## src/rtl/serial_bit_counter_if.sv

```systemverilog
// rtl/serial_bit_counter_if.sv - control/data bundle between the receive FSM and the bit counter datapath
interface serial_bit_counter_if #(
    parameter int DATA_W = 8
);
    logic              SerI;
    logic              En_reg;
    logic              Init_Reg;
    logic              Init_Cnt;
    logic              Inc_Cnt;
    logic [DATA_W-1:0] Reg_Out;
    logic              CO;

    modport master (
        output SerI,
        output En_reg,
        output Init_Reg,
        output Init_Cnt,
        output Inc_Cnt,
        input  Reg_Out,
        input  CO
    );

    modport slave (
        input  SerI,
        input  En_reg,
        input  Init_Reg,
        input  Init_Cnt,
        input  Inc_Cnt,
        output Reg_Out,
        output CO
    );
endinterface

```

## src/rtl/serial_bit_counter.sv

```systemverilog
// rtl/serial_bit_counter.sv - LSB-first receive shift register with modulo-DATA_W bit counter and frame carry-out
module serial_bit_counter #(
    parameter int DATA_W = 8,
    parameter int CNT_W  = 3
) (
    input  logic                 Clk,
    input  logic                 Rst,
    serial_bit_counter_if.slave  bus
);
    localparam logic [CNT_W-1:0] CNT_LAST = CNT_W'(DATA_W - 1);

    if (CNT_W != $clog2(DATA_W)) begin : g_bad_cnt_w
        $error("serial_bit_counter: CNT_W must equal clog2(DATA_W)");
    end

    logic [DATA_W-1:0] shreg_q;
    logic [DATA_W-1:0] shreg_d;
    logic [CNT_W-1:0]  cnt_q;
    logic [CNT_W-1:0]  cnt_d;
    logic              cnt_at_last;

    assign cnt_at_last = (cnt_q == CNT_LAST);

    always_comb begin
        shreg_d = shreg_q;
        if (bus.Init_Reg) begin
            shreg_d = '0;
        end else if (bus.En_reg) begin
            shreg_d = {bus.SerI, shreg_q[DATA_W-1:1]};
        end
    end

    // Explicit wrap keeps the counter correct even if DATA_W is not a power of two.
    always_comb begin
        cnt_d = cnt_q;
        if (bus.Init_Cnt) begin
            cnt_d = '0;
        end else if (bus.Inc_Cnt) begin
            cnt_d = cnt_at_last ? '0 : cnt_q + 1'b1;
        end
    end

    always_ff @(posedge Clk) begin
        if (Rst) begin
            shreg_q <= '0;
            cnt_q   <= '0;
        end else begin
            shreg_q <= shreg_d;
            cnt_q   <= cnt_d;
        end
    end

    assign bus.Reg_Out = shreg_q;
    assign bus.CO      = bus.Inc_Cnt & cnt_at_last & ~Rst & ~bus.Init_Cnt;
endmodule

```

## src/flat_wrapper.sv

```systemverilog
// flat-port wrapper written by rule: the top's interface ports become plain ports
module serial_bit_counter_flat 
#(
    parameter int DATA_W = 8,
    parameter int CNT_W  = 3
)
  (Clk, Rst, bus_SerI, bus_En_reg, bus_Init_Reg, bus_Init_Cnt, bus_Inc_Cnt, bus_Reg_Out, bus_CO);
  serial_bit_counter_if #(.DATA_W(DATA_W)) bus_i ();
  input  logic Clk;
  input  logic Rst;
  input wire logic [$bits(bus_i.SerI)-1:0] bus_SerI;
  input wire logic [$bits(bus_i.En_reg)-1:0] bus_En_reg;
  input wire logic [$bits(bus_i.Init_Reg)-1:0] bus_Init_Reg;
  input wire logic [$bits(bus_i.Init_Cnt)-1:0] bus_Init_Cnt;
  input wire logic [$bits(bus_i.Inc_Cnt)-1:0] bus_Inc_Cnt;
  output wire logic [$bits(bus_i.Reg_Out)-1:0] bus_Reg_Out;
  output wire logic [$bits(bus_i.CO)-1:0] bus_CO;
  assign bus_i.SerI = bus_SerI;
  assign bus_i.En_reg = bus_En_reg;
  assign bus_i.Init_Reg = bus_Init_Reg;
  assign bus_i.Init_Cnt = bus_Init_Cnt;
  assign bus_i.Inc_Cnt = bus_Inc_Cnt;
  assign bus_Reg_Out = bus_i.Reg_Out;
  assign bus_CO = bus_i.CO;
  serial_bit_counter #(.DATA_W(DATA_W), .CNT_W(CNT_W)) u_core (.Clk(Clk), .Rst(Rst), .bus(bus_i));
endmodule
```

## config.mk

```make
export PLATFORM = asap7
export DESIGN_NAME = serial_bit_counter_flat
export DESIGN_NICKNAME = d
export VERILOG_FILES = /design/src/rtl/serial_bit_counter_if.sv /design/src/rtl/serial_bit_counter.sv /design/src/flat_wrapper.sv
export SDC_FILE = /design/constraint.sdc
export NUM_CORES = 1
export LEC_CHECK = 0
export ABC_AREA = 0
export BUFFER_PORTS_ARGS = -buffer_cell BUFx2_ASAP7_75t_R
export CORE_AREA = 1 1 5.1 5.3
export CORNER = BC
export CTS_BUF_LIST = BUFx8_ASAP7_75t_R
export DETAILED_ROUTE_END_ITERATION = 6
export DIE_AREA = 0 0 6.1 6.3
export PLACE_DENSITY = 0.67
export SYNTH_ARGS = -nofsm -noshare
export SYNTH_HDL_FRONTEND = slang
export SYNTH_SLANG_ARGS = --single-unit
```

## constraint.sdc

```tcl
# times in ps, capacitances in fF
create_clock -name Clk -period 130 [get_ports Clk]
set_clock_uncertainty 5 [all_clocks]
set_input_delay 19.5 -clock Clk [delete_from_list [all_inputs] [get_ports Clk]]
set_output_delay 19.5 -clock Clk [all_outputs]
set_load 2 [all_outputs]
```

==> flow_metrics.tcl <==
set metrics [dict create \
    status "finished with violations" \
    violations "negative setup slack" \
    period_share_pct 118 \
    fp.dieW_um 6.10 \
    drt-wirelength-per-cell_um 0.980 \
    dp_hpwl_um 78.5 \
    num_antenna_cells 0 \
    maxSlewViolCount 0 \
    synth.distinct_cells 16 \
    hold-worst-slack_ps 11.8 \
    numCtsBuffers 3 \
    hold_viol 0 \
    multi_input_area_um2 2.78 \
    reg2reg_to "u_core.cnt_q[2]" \
    portBuffers 15 \
    setup_ws_ps -22.9 \
    synth_comb_area_leader "simple AND/OR/NAND/NOR gates" \
    drive_above_1_share_pct 43.1 \
    fin_cells 102 \
    finalSetupViolCount 1 \
    maxCapViolations 0 \
    avgSynthCellArea_um2 0.130 \
    ios 16 \
    cts_tree "done" \
    grt_pass1_wl_um 164 \
    startpoint_type "flip-flop" \
    yosys_warnings 1 \
    hold_buffers 0 \
    worst_slew_pin_slew_ps 48.0 \
    tns_ps -22.9 \
    cts_buffer_depth 2 \
    final_util_pct 56.4 \
    crit_end "bus_CO" \
    register_area_um2 3.21 \
    cts-root-buf "BUFx8" \
    die_area_um2 38.4 \
    nFillCells 99 \
    drtAntennaViolNets 0 \
    synth-compound-area-share_pct 16.0 \
    placed_cells 98 \
    syn_to_final_growth_pct 31.8 \
    start_util_pct 42.8 \
    track_usage_pct 3.43 \
    cpMaxStageDelayCell "DFFHQNx1" \
    place.gp.congestion 0.473 \
    detail_route.iter0.violations 17 \
    cts.sinks 11 \
    cp.depth 4 \
    vias 482 \
    cp-startpoint "u_core.cnt_q[2]" \
    yosysSeqAreaShare_pct 45.7 \
    dpl_worst_slack_ps 10.1 \
    htreeDepth 1 \
    powerDensity_nw_per_um2 34500 \
    synth_xor_area_share_pct 2.29 \
    synth.area.top_cells "DFFHQNx1 46%, OA211x2 13%, NAND2x1 11%, INVx1 8.7%, BUFx12f 3.7%" \
    drt_pre_antenna_iters 2 \
    grt_pass1_vias 475 \
    worst-path-buf-inv 2 \
    r2r_slack_ps 20 \
    nets 80 \
    synth-simple-area-share_pct 21.4 \
    insertion_delay_ps 32 \
    p_leak_uw 0.00560 \
    dieHeight_um 6.30 \
    core_area_um2 16.4 \
    syn_inst 54 \
    synth_fa_ha_area_share_pct 0 \
    min_period_ps 153 \
    yosys.area.top_type "DFFHQNx1" \
    synth_nets 61 \
    clock.fmax_mhz 6540 \
    path_delay_family "simple AND/OR/NAND/NOR gates" \
    path_cells "INVx1 -> AND2x2 -> AND4x1 -> BUFx3" \
    cp.required_ps 106 \
    reg2regPathDepth 3 \
    drt_wl_total_um 100 \
    gr-total-overflow 0 \
    grt_max_degree 17 \
    synth-seq-cells 11 \
    viasPerCell 4.73 \
    synth_top_area_share_pct 45.7 \
    hold_class "primary input to flip-flop" \
    cpPeakStageDelay_ps 37 \
    arrival_ps 128 \
    ir_drop_uv 9540 \
    worstHoldStart "bus_Inc_Cnt" \
    num_rows 15 \
    synth_area_um2 7.01 \
    r2r_start "u_core.cnt_q[0]" \
    relSlewSlack_pct 85.0 \
    clk_pin_slew_ps 9 \
    rsz0062_at_grt "yes" \
    drc 0 \
    path_class "flip-flop to output port" \
    end_kind "output port" \
    path_max_fanout 2 \
]
==> state kept, by name, summed over array words and instances, names as in the netlist <==
signal	count
u_core.cnt_q	3
u_core.bus.Reg_Out	8
==> placed cells by master (no fill, tap or decap), drive strengths merged <==
cell	netlist	final
AND2	1	1
XNOR2	1	1
NAND2	9	9
OA211	8	8
AND4	1	1
AND5	1	1
AO21	2	2
DFFHQN	11	11
NOR2	2	2
BUF	2	19
INV	14	15
OR3	1	1
AND3	1	1
==> metrics by stage <==
step | area, µm² | total power, µW
after floorplan | 7.01 | 164
after global placement | 8.66 | 171
after detailed placement | 8.66 | 171
after CTS | 9.24 | 322
after global routing | 9.24 | 327
final | 9.24 | 319
==> routing by layer <==
metal	up-vias	share of wire (%)	routed length [µm]	GRT usage, %
M5	0	7.0	7	2.72
M3	26	38	38	5.45
M6	0	0	0	0
M1	206	-	-	-
M4	10	12	12	2.29
M7	-	0	0	0
M2	240	41	41	6.79
==> where the power goes <==
group          internal [µW]  switching (µW)  total [µW]
logic                   15.6            16.1        31.7
clock network            106            45.3         151
registers                134            2.80         136
total                    255            64.2         319
==> layout make-up <==
class	instances	area share, %
flip-flops and latches	11	34.7
repair buffers	16	12.9
inverters	14	6.62
clock inverters	1	0.473
well taps	30	9.46
multi-input cells	27	30.1
clock buffers	3	5.68
==> Yosys cell counts <==
library cell / instances
DFFHQNx1: 11
AND2x2: 1
AND4x1: 1
INVx1: 14
BUFx12f: 1
OA211x2: 8
AO21x2: 1
AND3x1: 1
NAND2x1: 9
BUFx6f: 1
NOR2x2: 1
AO21x1: 1
XNOR2x2: 1
OR3x1: 1
NOR2x1: 1
AND5x1: 1
==> timing repair <==
item	4_1_cts	5_1_grt
setup buffers	0	0
resized for setup	1	0
setup endpoints to repair	1	1
==> cells by family after synthesis <==
group                     Yosys count
DFF                                11
and+or+nand+nor                    16
AOI/OAI and AO/OA                  10
xor gates and xnor gates            1
buffers and inverters              16
==> worst register-to-register path, stage delays in order (launching register included) <==
cell and delay (ps):
DFFHQNx1 42, INVx1 15, AND5x1 28, AO21x2 13
==> how the worst min path moves through the flow <==
| stage | endpoint | slack, ps | cells past startpoint |
|---|---|---|---|
| 6_report | u_core.cnt_q[1] | 12 | 3 |
| 5_1_grt | u_core.cnt_q[1] | 13 | 3 |
| 2_1_floorplan | u_core.cnt_q[1] | 22 | 2 |
| 3_3_place_gp | u_core.cnt_q[1] | 46 | 3 |
| 4_1_cts | u_core.cnt_q[1] | 12 | 3 |
| 3_5_place_dp | u_core.bus.Reg_Out[0] | 46 | 2 |
Note: power is estimated with default switching activity, not from simulation.
